<file path="src/rtl/execute_port2_issue_queue_if.sv">
// Bus bundle between the scheduler-side producer and the ALU2 issue queue.
// The master is the scheduler (and execute-port lock source); the slave is the queue.
interface execute_port2_issue_queue_if #(
   parameter int DEPTH_N = 2
);
   logic                iFREE_EX;
   logic                iSCHE_VALID;
   logic [95:0]         iSCHE_PAYLOAD;
   logic                oSCHE_LOCK;
   logic                oEX_ALU2_VALID;
   logic [95:0]         oEX_ALU2_PAYLOAD;
   logic                iEX_ALU2_LOCK;
   logic [DEPTH_N:0]    oCOUNT;

   modport master (
      output iFREE_EX,
      output iSCHE_VALID,
      output iSCHE_PAYLOAD,
      input  oSCHE_LOCK,
      input  oEX_ALU2_VALID,
      input  oEX_ALU2_PAYLOAD,
      output iEX_ALU2_LOCK,
      input  oCOUNT
   );

   modport slave (
      input  iFREE_EX,
      input  iSCHE_VALID,
      input  iSCHE_PAYLOAD,
      output oSCHE_LOCK,
      output oEX_ALU2_VALID,
      output oEX_ALU2_PAYLOAD,
      input  iEX_ALU2_LOCK,
      output oCOUNT
   );
endinterface

</file>
<file path="src/rtl/execute_port2_issue_queue.sv">
// ALU2 issue queue: in-order circular buffer between the scheduler's ALU2
// select and execute_port2. First-word fall-through on the execute side,
// back-pressure toward the scheduler, synchronous flush on iFREE_EX.
module execute_port2_issue_queue #(
   parameter int DEPTH   = 4,
   parameter int DEPTH_N = 2
) (
   input  logic                      iCLOCK,
   input  logic                      inRESET,
   execute_port2_issue_queue_if.slave bus
);

   localparam logic [DEPTH_N:0]   FULL_CNT = (DEPTH_N + 1)'(DEPTH);
   localparam logic [DEPTH_N-1:0] PTR_ONE  = DEPTH_N'(1);
   localparam logic [DEPTH_N:0]   CNT_ONE  = (DEPTH_N + 1)'(1);

   logic [95:0]        mem_q [DEPTH];
   logic [DEPTH_N-1:0] wr_ptr_q, wr_ptr_d;
   logic [DEPTH_N-1:0] rd_ptr_q, rd_ptr_d;
   logic [DEPTH_N:0]   count_q,  count_d;

   logic full;
   logic not_empty;
   logic sche_lock;
   logic push;
   logic pop;

   // Lock only looks at the registered count: a pop in the same cycle as a
   // full queue does not open a slot until the following cycle.
   assign full      = (count_q == FULL_CNT);
   assign not_empty = (count_q != '0);
   assign sche_lock = full | bus.iFREE_EX;
   assign push      = bus.iSCHE_VALID & ~sche_lock;
   assign pop       = not_empty & ~bus.iEX_ALU2_LOCK;

   assign bus.oSCHE_LOCK       = sche_lock;
   assign bus.oEX_ALU2_VALID   = not_empty;
   assign bus.oEX_ALU2_PAYLOAD = not_empty ? mem_q[rd_ptr_q] : '0;
   assign bus.oCOUNT           = count_q;

   // Next pointers and occupancy; flush wins over any same-cycle push/pop.
   always_comb begin
      wr_ptr_d = wr_ptr_q;
      rd_ptr_d = rd_ptr_q;
      count_d  = count_q;
      if (bus.iFREE_EX) begin
         wr_ptr_d = '0;
         rd_ptr_d = '0;
         count_d  = '0;
      end else begin
         if (push) wr_ptr_d = wr_ptr_q + PTR_ONE;
         if (pop)  rd_ptr_d = rd_ptr_q + PTR_ONE;
         case ({push, pop})
            2'b10:   count_d = count_q + CNT_ONE;
            2'b01:   count_d = count_q - CNT_ONE;
            default: count_d = count_q;
         endcase
      end
   end

   // Pointer/count registers; reset clears occupancy so outputs drop at once.
   always_ff @(posedge iCLOCK or negedge inRESET) begin
      if (!inRESET) begin
         wr_ptr_q <= '0;
         rd_ptr_q <= '0;
         count_q  <= '0;
      end else begin
         wr_ptr_q <= wr_ptr_d;
         rd_ptr_q <= rd_ptr_d;
         count_q  <= count_d;
      end
   end

   // Entry storage; contents are only observed while the entry is occupied.
   always_ff @(posedge iCLOCK) begin
      if (push) mem_q[wr_ptr_q] <= bus.iSCHE_PAYLOAD;
   end

endmodule

</file>
<file path="src/flat_wrapper.sv">
// flat-port wrapper written by rule: the top's interface ports become plain ports
module execute_port2_issue_queue_flat 
#(
   parameter int DEPTH   = 4,
   parameter int DEPTH_N = 2
)
  (iCLOCK, inRESET, bus_iFREE_EX, bus_iSCHE_VALID, bus_iSCHE_PAYLOAD, bus_oSCHE_LOCK, bus_oEX_ALU2_VALID, bus_oEX_ALU2_PAYLOAD, bus_iEX_ALU2_LOCK, bus_oCOUNT);
  execute_port2_issue_queue_if #(.DEPTH_N(DEPTH_N)) bus_i ();
  input  logic iCLOCK;
  input  logic inRESET;
  input wire logic [$bits(bus_i.iFREE_EX)-1:0] bus_iFREE_EX;
  input wire logic [$bits(bus_i.iSCHE_VALID)-1:0] bus_iSCHE_VALID;
  input wire logic [$bits(bus_i.iSCHE_PAYLOAD)-1:0] bus_iSCHE_PAYLOAD;
  output wire logic [$bits(bus_i.oSCHE_LOCK)-1:0] bus_oSCHE_LOCK;
  output wire logic [$bits(bus_i.oEX_ALU2_VALID)-1:0] bus_oEX_ALU2_VALID;
  output wire logic [$bits(bus_i.oEX_ALU2_PAYLOAD)-1:0] bus_oEX_ALU2_PAYLOAD;
  input wire logic [$bits(bus_i.iEX_ALU2_LOCK)-1:0] bus_iEX_ALU2_LOCK;
  output wire logic [$bits(bus_i.oCOUNT)-1:0] bus_oCOUNT;
  assign bus_i.iFREE_EX = bus_iFREE_EX;
  assign bus_i.iSCHE_VALID = bus_iSCHE_VALID;
  assign bus_i.iSCHE_PAYLOAD = bus_iSCHE_PAYLOAD;
  assign bus_oSCHE_LOCK = bus_i.oSCHE_LOCK;
  assign bus_oEX_ALU2_VALID = bus_i.oEX_ALU2_VALID;
  assign bus_oEX_ALU2_PAYLOAD = bus_i.oEX_ALU2_PAYLOAD;
  assign bus_i.iEX_ALU2_LOCK = bus_iEX_ALU2_LOCK;
  assign bus_oCOUNT = bus_i.oCOUNT;
  execute_port2_issue_queue #(.DEPTH(DEPTH), .DEPTH_N(DEPTH_N)) u_core (.iCLOCK(iCLOCK), .inRESET(inRESET), .bus(bus_i));
endmodule
</file>
<file path="config.mk">
export PLATFORM = ihp-sg13g2
export DESIGN_NAME = execute_port2_issue_queue_flat
export DESIGN_NICKNAME = d
export VERILOG_FILES = /design/src/rtl/execute_port2_issue_queue_if.sv /design/src/rtl/execute_port2_issue_queue.sv /design/src/flat_wrapper.sv
export SDC_FILE = /design/constraint.sdc
export NUM_CORES = 1
export LEC_CHECK = 0
export BUFFER_PORTS_ARGS = -buffer_cell sg13g2_buf_1
export CELL_PAD_IN_SITES_DETAIL_PLACEMENT = 0
export CELL_PAD_IN_SITES_GLOBAL_PLACEMENT = 1
export CORE_MARGIN = 20
export CORE_UTILIZATION = 47
export DETAILED_ROUTE_END_ITERATION = 7
export HOLD_SLACK_MARGIN = 0.08
export PLACE_DENSITY_LB_ADDON = 0.1
export SYNTH_ARGS = -nofsm -noshare
export SYNTH_HDL_FRONTEND = slang
export SYNTH_SLANG_ARGS = --single-unit
</file>
<file path="constraint.sdc">
create_clock -name iCLOCK -period 2.8 [get_ports iCLOCK]
set_input_delay 0 -clock iCLOCK [delete_from_list [all_inputs] [get_ports iCLOCK]]
set_output_delay 0 -clock iCLOCK [all_outputs]
set_load 0.005 [all_outputs]
</file>
==> results of run 1 <==
worst reg2reg max path: stages, from the launching register on:
cell and delay [ps]:
dfrbpq_1 200, nor2_2 80, a21oi_2 110, nand3_1 320, buf_2 230, buf_1 170
buf_1 200, mux2_1 170
cell usage after synthesis, drive strengths merged:
cell type / instances
a21o: 2
a21oi: 5
a221oi: 1
a22oi: 1
buf: 83
dfrbpq: 391
inv: 5
mux2: 386
mux4: 96
nand2: 2
nand2b: 2
nand3: 4
nand3b: 4
nor2: 8
nor2b: 99
nor3: 4
o21ai: 1
or3: 1
tiehi: 1
xnor2: 3
xor2: 1
worst max path at each step:
stage                                           from                       endpoint  cells past startpoint
floorplan           u_core.bus.oCOUNT[1]$_DFFE_PN0P_  u_core.mem_q[2][55]$_DFFE_PP_                      8
CTS                   u_core.rd_ptr_q[0]$_DFFE_PN0P_       bus_oEX_ALU2_PAYLOAD[57]                      6
finish                u_core.rd_ptr_q[0]$_DFFE_PN0P_       bus_oEX_ALU2_PAYLOAD[65]                      6
global placement                        bus_iFREE_EX  u_core.mem_q[0][60]$_DFFE_PP_                      8
global route          u_core.rd_ptr_q[0]$_DFFE_PN0P_       bus_oEX_ALU2_PAYLOAD[61]                      6
detailed placement                      bus_iFREE_EX  u_core.mem_q[3][58]$_DFFE_PP_                      9
per-stage QoR:
stage	hold slack [ps]	utilization
floorplan	97.0	-
global placement	200	0.527
global route	101	0.591
finish	134	0.591
detailed placement	195	0.527
CTS	99.8	0.591
metal layers:
metal / global-route usage / wire length [um] / vias to the layer above
Metal5: 0 / 0 / -
Metal4: 0 / 354 / 0
Metal3: 0.133 / 25700 / 67
Metal2: 0.190 / 30400 / 4602
Metal1: - / - / 5646
registers in the layout, indices dropped and copies added, names as in the netlist:
name               count
u_core.rd_ptr_q        2
u_core.wr_ptr_q        2
u_core.mem_q         384
u_core.bus.oCOUNT      3
power groups by stage:
stage,registers [mW],clock network [mW],logic [mW]
2_1_floorplan,9.97,0,1.65
5_1_grt,10.2,4.98,2.29
3_3_place_gp,10.2,0,1.98
3_5_place_dp,10.2,0,2.01
4_1_cts,10.1,4.80,2.12
6_report,10.1,4.74,2.09
logic make-up (layout without fill, tap and decap cells):
group,count (synthesis),in the layout,share of synthesized area
other cells,1,384,0.000221
mux,482,482,0.325
buf+inv,88,493,0.0520
compound gates,10,10,0.00342
xor+xnor,4,4,0.00177
simple gates,124,124,0.0345
flops,391,391,0.583
layout make-up:
cell class,count,area (um2)
Fill cell,3339,28200
Sequential cell,391,19200
Multi-Input combinational cell,620,12000
Timing Repair Buffer,422,3990
Tie cell,384,2790
Clock buffer,65,2750
Inverter,5,27.2
Clock inverter,1,5.44
repair_timing:
action	4_1_cts	5_1_grt
hold buffers	100	0
setup endpoints to repair	0	0
endpoints found under the hold margin	397	0
==> flow_summary.json, run 1 <==
{
  "status": "finished clean",
  "worstMarginPinSlew_ps": 450,
  "min_path_cells": 5,
  "clk_latency_ps": 350,
  "placed_cell_area_um2": 36300,
  "grt_setup_unrepaired": "false",
  "area_growth_pct": 23.9,
  "grt_pass1_vias": 11900,
  "finClkSkew_ps": 5.19,
  "max-slew-margin-rel": 0.821,
  "maxSlewViolCount": 0,
  "min_to": "u_core.wr_ptr_q[1]$_DFFE_PN0P_",
  "reg2reg_depth": 7,
  "finalCritPeriodShare": 0.662,
  "grt_pass1_wl_mm": 86.7,
  "combPwrFrac": 0.123,
  "yosysWarnings": 1,
  "htreeDepth": 3,
  "antenna_found_initial": 0,
  "nNetsFinal": 1983,
  "synth-seq-cells": 391,
  "coreArea_um2": 68900,
  "r2r_start": "u_core.bus.oCOUNT[0]$_DFFE_PN0P_",
  "num_rows": 69,
  "wl_per_cell_um": 29.9,
  "yosysSeqAreaShare": 0.583,
  "antenna_cells": 0,
  "post-cts-setup-buffers": 0,
  "synth.cell_area_um2": 32800,
  "endpoint_kind": "output port",
  "drive_gt1_frac": 0.0456,
  "post-place-ws_ps": 1100,
  "nWellTaps": 0,
  "fin_ws_ps": 947,
  "netSwitchingFraction": 0.163,
  "finalPower_mw": 16.9,
  "crit_path_start_kind": "flip-flop",
  "stdcell_count": 1888,
  "cap_violations": 0,
  "gp_congestion": 0.513,
  "internal_power_mw": 14.2,
  "die_h_um": 304,
  "first_pass_iters": 4,
  "clk_pin_slew_ps": 30,
  "numCtsBuffers": 58,
  "leakage_nw": 2070,
  "io_buffers": 201,
  "finalWirelength_mm": 56.5,
  "path_class": "reg2out",
  "min_path_type": "in2reg",
  "cts_tree": "built",
  "r2r_setup_slack_ps": 1210,
  "clkPwrFrac": 0.280,
  "ctsResizeCount": 0,
  "clk_path_buf_depth": 3,
  "yosysUniqueCellTypes": 29,
  "track_usage": 0.0795,
  "path_buf_inv": 4,
  "arrival_ps": 1850,
  "tns_ps": 0,
  "required_ps": 2800,
  "first_iter_violations": 302,
  "worstPathCellList": "buf_2 > buf_2 > buf_1 > mux4_1 > nor2b_1 > buf_1",
  "path_delay_family": "buffers and inverters",
  "pwr-share-seq": 0.596,
  "yosysTopAreaCellShare": 0.583,
  "vias": 10300,
  "finalInstanceArea_um2": 40700,
  "start_util": 0.477,
  "dieArea_um2": 92600,
  "fmaxAchievable_mhz": 540,
  "fin_crit_ps": 1850,
  "root_buffer": "buf_8",
  "synthCells": 1100,
  "p_per_area_nw_per_um2": 416,
  "cp_max_fo": 8,
  "dp_hpwl_mm": 42.8,
  "grt-ovfl-total": 0,
  "syn_area_per_cell_um2": 29.9,
  "pin_count": 202,
  "clock-sinks": 391,
  "grt_max_degree": 9,
  "hp-start": "bus_iSCHE_VALID",
  "vias_per_cell": 5.46,
  "dp_cells": 1722,
  "synth.area.top_cells": "dfrbpq_1 58%, mux2_1 21%, mux4_1 11%",
  "netlist.top_cell.by_area": "dfrbpq_1",
  "mostFrequentLayoutCells": "391 x dfrbpq_1, 384 x tiehi, 380 x mux2_1",
  "final_common_cell": "dfrbpq_1",
  "drv_fanout": 0,
  "ir_drop_mv": 3.25,
  "slowest_delay_ps": 350,
  "drc_errors": 0,
  "p_sw_mw": 2.77,
  "setup_violations": 0,
  "r2r-end": "u_core.mem_q[3][58]$_DFFE_PP_",
  "antenna_left": 0,
  "die_x_um": 304,
  "slowest_stage": "mux4_1",
  "finalHoldViolations": 0
}
Power figures use the tool's default switching activity.
==> run 2: changes to the inputs <==
==> constraint.sdc (replaced) <==
create_clock -name iCLOCK -period 1.8 [get_ports iCLOCK]
set_input_delay 0 -clock iCLOCK [delete_from_list [all_inputs] [get_ports iCLOCK]]
set_output_delay 0 -clock iCLOCK [all_outputs]
set_load 0.005 [all_outputs]
==> run 2 against run 1 <==
Die area unchanged. Final cell count increased by 0.42%. Sequential share of layout area down 0.37 points. Hold slack better by 130 ps.
==> flow_summary.json, run 2 (synthesis gave the netlist of run 1 again) <==
{
  "utilization": 0.596,
  "slowest_stage": "buf_1",
  "worstPathCellList": "buf_8 > buf_1 > mux4_1 > nor2b_1 > buf_1",
  "route.metal3.wl_mm": 25.6,
  "nWellTaps": 0,
  "path_buf_inv": 3,
  "grt_pass1_vias": 11900,
  "grt_pass1_wl_mm": 87.4,
  "wl_metal2_mm": 31.0,
  "cp_max_fo": 8,
  "fmaxAchievable_mhz": 645,
  "antenna_found_initial": 0,
  "max-slew-margin-rel": 0.824,
  "vias": 10200,
  "vias_per_cell": 5.39,
  "top_register": "u_core.mem_q",
  "finClkSkew_ps": 6.13,
  "wl_per_cell_um": 30.1,
  "nNetsFinal": 1991,
  "status": "finished clean",
  "first_iter_violations": 317,
  "finalCritPeriodShare": 0.861,
  "clk_latency_ps": 340,
  "coreArea_um2": 68900,
  "drc_errors": 0,
  "pwr-share-seq": 0.596,
  "path_class": "reg2out",
  "timing.critical_path.mode_cell": "buf_1",
  "drv_fanout": 0,
  "arrival_ps": 1550,
  "endpoint_kind": "output port",
  "grt-ovfl-total": 0,
  "slowest_delay_ps": 360,
  "pin_count": 202,
  "antenna_cells": 0,
  "ir_drop_mv": 6.86,
  "numCtsBuffers": 58,
  "antenna_left": 0,
  "num_rows": 69,
  "clkPwrFrac": 0.281,
  "netSwitchingFraction": 0.164,
  "grt_setup_unrepaired": "false",
  "io_buffers": 201,
  "cts_tree": "built",
  "first_pass_iters": 6,
  "crit_path_start_kind": "flip-flop",
  "tns_ps": 0,
  "required_ps": 1800,
  "clock-sinks": 391,
  "clk_path_buf_depth": 3,
  "gp_congestion": 0.510,
  "cap_violations": 0,
  "maxSlewViolCount": 0,
  "final_common_cell": "dfrbpq_1",
  "finalWirelength_mm": 57.0,
  "leakage_nw": 2050,
  "largest_reg_flops": 384,
  "die_h_um": 304,
  "min_path_type": "in2reg",
  "p_sw_mw": 4.33,
  "wl_metal4_um": 387,
  "fin_ws_ps": 251,
  "die_x_um": 304,
  "post-place-ws_ps": 324,
  "mostFrequentLayoutCells": "391 x dfrbpq_1, 384 x tiehi, 380 x mux2_1",
  "root_buffer": "buf_8",
  "path_delay_family": "buffers and inverters",
  "track_usage": 0.0803,
  "drive_gt1_frac": 0.0712,
  "setup_violations": 0,
  "clk_pin_slew_ps": 30,
  "fin_crit_ps": 1550,
  "p_per_area_nw_per_um2": 643,
  "dieArea_um2": 92600,
  "combPwrFrac": 0.123,
  "worstMarginPinSlew_ps": 441,
  "grt_max_degree": 9,
  "internal_power_mw": 22.1,
  "post-cts-setup-buffers": 0,
  "start_util": 0.477,
  "area_growth_pct": 24.9,
  "htreeDepth": 3,
  "dp_hpwl_mm": 42.7,
  "finalHoldViolations": 0
}
run 2: power groups by stage:
| stage | clock (mW) | combinational, mW | sequential, mW |
|---|---|---|---|
| after floorplan | 0 | 2.57 | 15.5 |
| after global placement | 0 | 3.09 | 15.8 |
| after detailed placement | 0 | 3.13 | 15.8 |
| after CTS | 7.50 | 3.30 | 15.8 |
| after global routing | 7.78 | 3.55 | 15.9 |
| final | 7.40 | 3.26 | 15.7 |
run 2: routing by layer:
metal   share of wire  track usage
Metal3           0.45        0.131
Metal5              0            0
Metal2           0.54        0.196
Metal4         0.0068            0
run 2: what timing repair did:
| item | in CTS | in global routing |
|---|---|---|
| gates resized for setup | 0 | 3 |
| endpoints found under the hold margin | 398 | 0 |
| setup endpoints to repair | 0 | 22 |
| hold buffers | 101 | 0 |
run 2: worst reg2reg max path: stages, from the launching register on:
cell and delay, ps:
dfrbpq_1 210, nor2_2 90, a21oi_2 100, nand3b_1 360, buf_4 220, buf_1 170
mux2_1 170
run 2: final timing paths:
kind                                             startpoint                               end  slack (ps)  cells past startpoint
min in group asynchronous                           inRESET  u_core.bus.oCOUNT[1]$_DFFE_PN0P_         420                      2
setup / recovery             u_core.rd_ptr_q[0]$_DFFE_PN0P_          bus_oEX_ALU2_PAYLOAD[93]         250                      5
hold reg to reg               u_core.mem_q[3][82]$_DFFE_PP_     u_core.mem_q[3][82]$_DFFE_PP_         310                      1
hold / removal                        bus_iSCHE_PAYLOAD[75]     u_core.mem_q[1][75]$_DFFE_PP_         260                      3
setup reg to reg           u_core.bus.oCOUNT[0]$_DFFE_PN0P_     u_core.mem_q[2][29]$_DFFE_PP_         370                      6
max in group asynchronous                           inRESET    u_core.rd_ptr_q[0]$_DFFE_PN0P_        1360                      2
run 2: stage by stage:
step                      area (um2)  total power [mW]  std cells  hold slack [ps]
after floorplan                35600              18.1       1483             97.0
after global placement         36600              18.9       1729              231
after detailed placement       36600              19.0       1729              236
after CTS                      41000              26.6       1896              220
after global routing           41000              27.2       1896              227
final                          41000              26.4       1896              261
run 2: cell type report:
type / instances / area (um2)
clock buffers: 65 / 2750
tie cells: 384 / 2790
clock inverters: 1 / 5.44
repair buffers: 430 / 4310
flip-flops and latches: 391 / 19200
fillers: 3318 / 27800
inverters: 5 / 27.2
multi-input cells: 620 / 12000
==> run 3: changes to the inputs <==
--- a/config.mk
+++ b/config.mk
@@ -9,7 +9,7 @@
 export CELL_PAD_IN_SITES_DETAIL_PLACEMENT = 0
 export CELL_PAD_IN_SITES_GLOBAL_PLACEMENT = 1
 export CORE_MARGIN = 20
-export CORE_UTILIZATION = 47
+export CORE_UTILIZATION = 46
 export DETAILED_ROUTE_END_ITERATION = 7
 export HOLD_SLACK_MARGIN = 0.08
 export PLACE_DENSITY_LB_ADDON = 0.1
==> constraint.sdc (replaced) <==
create_clock -name iCLOCK -period 1.42 [get_ports iCLOCK]
set_input_delay 0 -clock iCLOCK [delete_from_list [all_inputs] [get_ports iCLOCK]]
set_output_delay 0 -clock iCLOCK [all_outputs]
set_load 0.005 [all_outputs]
==> run 3 against run 2 <==
Non-clock buffer count rose by 4. Global-route usage fell by 0.093 points. Combinational power rose by 30%. Final cell count rose by 0.21%. Clock skew fell by 2.0 ps. First-iteration DRC count fell by 3.2%. Die area rose by 1.9%. Hold slack got worse by 120 ps. Register-to-register slack got worse by 250 ps. Cell area rose by 1.1%. Critical path type unchanged. Largest cell class unchanged. Largest power group unchanged.
==> flow_summary.json, run 3 (synthesis gave the netlist of run 1 again) <==
{
  "status": "finished clean",
  "clk_pin_slew_ps": 30,
  "cp_max_fo": 8,
  "p_per_area_nw_per_um2": 809,
  "wl_per_cell_um": 30.0,
  "numCtsBuffers": 58,
  "first_iter_violations": 307,
  "grt_setup_unrepaired": "true",
  "first_pass_iters": 4,
  "clk_latency_ps": 350,
  "clkPwrFrac": 0.279,
  "crit_path_start_kind": "flip-flop",
  "coreArea_um2": 69600,
  "drive_gt1_frac": 0.0868,
  "antenna_found_initial": 0,
  "min_path_type": "in2reg",
  "finalWirelength_mm": 57.0,
  "grt_pass1_vias": 12000,
  "holdWs_ps": 138,
  "root_buffer": "buf_8",
  "dieArea_um2": 94400,
  "maxSlewViolCount": 0,
  "num_rows": 69,
  "die_h_um": 307,
  "die_x_um": 307,
  "fin_crit_ps": 1300,
  "setup_violations": 0,
  "mostFrequentLayoutCells": "389 x dfrbpq_1, 384 x tiehi, 380 x mux2_1",
  "finalInstanceArea_um2": 41500,
  "placed_cell_area_um2": 36700,
  "finalHoldViolations": 0,
  "worstMarginPinSlew_ps": 298,
  "dp_hpwl_mm": 42.9,
  "finalPower_mw": 33.5,
  "area_growth_pct": 26.2,
  "netSwitchingFraction": 0.163,
  "endpoint_kind": "output port",
  "clock-sinks": 391,
  "grt-ovfl-total": 0,
  "gp_congestion": 0.507,
  "vias_per_cell": 5.41,
  "start_util": 0.472,
  "antenna_cells": 0,
  "fmaxAchievable_mhz": 768,
  "drv_fanout": 0,
  "final_common_cell": "dfrbpq_1",
  "max-slew-margin-rel": 0.881,
  "leakage_nw": 2090,
  "grt_max_degree": 9,
  "cts_tree": "built",
  "combPwrFrac": 0.126,
  "track_usage": 0.0793,
  "top_register": "u_core.mem_q",
  "antenna_left": 0,
  "grt_pass1_wl_mm": 87.4,
  "finClkSkew_ps": 4.12,
  "p_sw_mw": 5.48,
  "internal_power_mw": 28.0,
  "largest_reg_flops": 384,
  "vias": 10300,
  "nNetsFinal": 1995,
  "finalCritPeriodShare": 0.917,
  "tns_ps": 0,
  "pwr-share-seq": 0.594,
  "clk_path_buf_depth": 3,
  "drc_errors": 0,
  "arrival_ps": 1300,
  "cap_violations": 0,
  "path_class": "reg2out",
  "htreeDepth": 3,
  "pin_count": 202,
  "ir_drop_mv": 16.2,
  "required_ps": 1420,
  "nWellTaps": 0,
  "io_buffers": 201
}
-- run 3: path summary, 6_finish.rpt --
kind | from | to | slack, ps | cells past startpoint
max | u_core.rd_ptr_q[0]$_DFFE_PN0P_ | bus_oEX_ALU2_PAYLOAD[89] | 120 | 5
min | bus_iSCHE_VALID | u_core.bus.oCOUNT[1]$_DFFE_PN0P_ | 140 | 4
max reg2reg | u_core.bus.oCOUNT[0]$_DFFE_PN0P_ | u_core.mem_q[2][38]$_DFFE_PP_ | 120 | 6
min reg2reg | u_core.mem_q[2][44]$_DFFE_PP_ | u_core.mem_q[2][44]$_DFFE_PP_ | 310 | 1
max in group asynchronous | inRESET | u_core.wr_ptr_q[0]$_DFFE_PN0P_ | 1000 | 2
min in group asynchronous | inRESET | u_core.rd_ptr_q[1]$_DFFE_PN0P_ | 400 | 2
-- run 3: area by class of cell --
cell class                 instances  area [um2]
tie                              384        2790
clock buffer                      65        2750
inverter                           5        27.2
timing repair buffer             434        4740
fill                            3338       28200
multi-input combinational        620       12000
clock inverter                     1        5.44
sequential                       391       19200
-- run 3: worst max-delay path: stages, from the launching register on --
cell and delay [ps]:
dfrbpq_2 220, buf_8 110, buf_4 170, mux4_1 290, nor2b_1 90, buf_1 70
-- run 3: metrics by stage --
step / util / setup slack, ps / cells
floorplan: - / 357 / 1483
global placement: 0.528 / 109 / 1731
detailed placement: 0.528 / 130 / 1731
CTS: 0.593 / -9.77 / 1898
global route: 0.596 / -1.91 / 1900
finish: 0.596 / 119 / 1900
-- run 3: power by group through the flow --
stage          registers, mW  clock network (mW)  logic (mW)
2_1_floorplan           19.7                   0        3.26
4_1_cts                 20.0                9.51        4.27
3_5_place_dp            20.1                   0        4.02
6_report                19.9                9.36        4.24
5_1_grt                 20.2                9.89        4.64
3_3_place_gp            20.0                   0        3.98
-- run 3: timing repair --
action,4_1_cts,5_1_grt
setup buffers,0,2
pin swaps,1,1
endpoints found under the hold margin,398,0
resized for setup,29,27
hold buffers,101,0
endpoints found under the setup margin,90,96
-- run 3: metal layers --
layer | track usage | vias up | routed length [um]
Metal1 | - | 5655 | -
Metal2 | 0.189 | 4602 | 30700
Metal3 | 0.134 | 21 | 26200
Metal4 | 0 | 0 | 91
Metal5 | 0 | - | 0
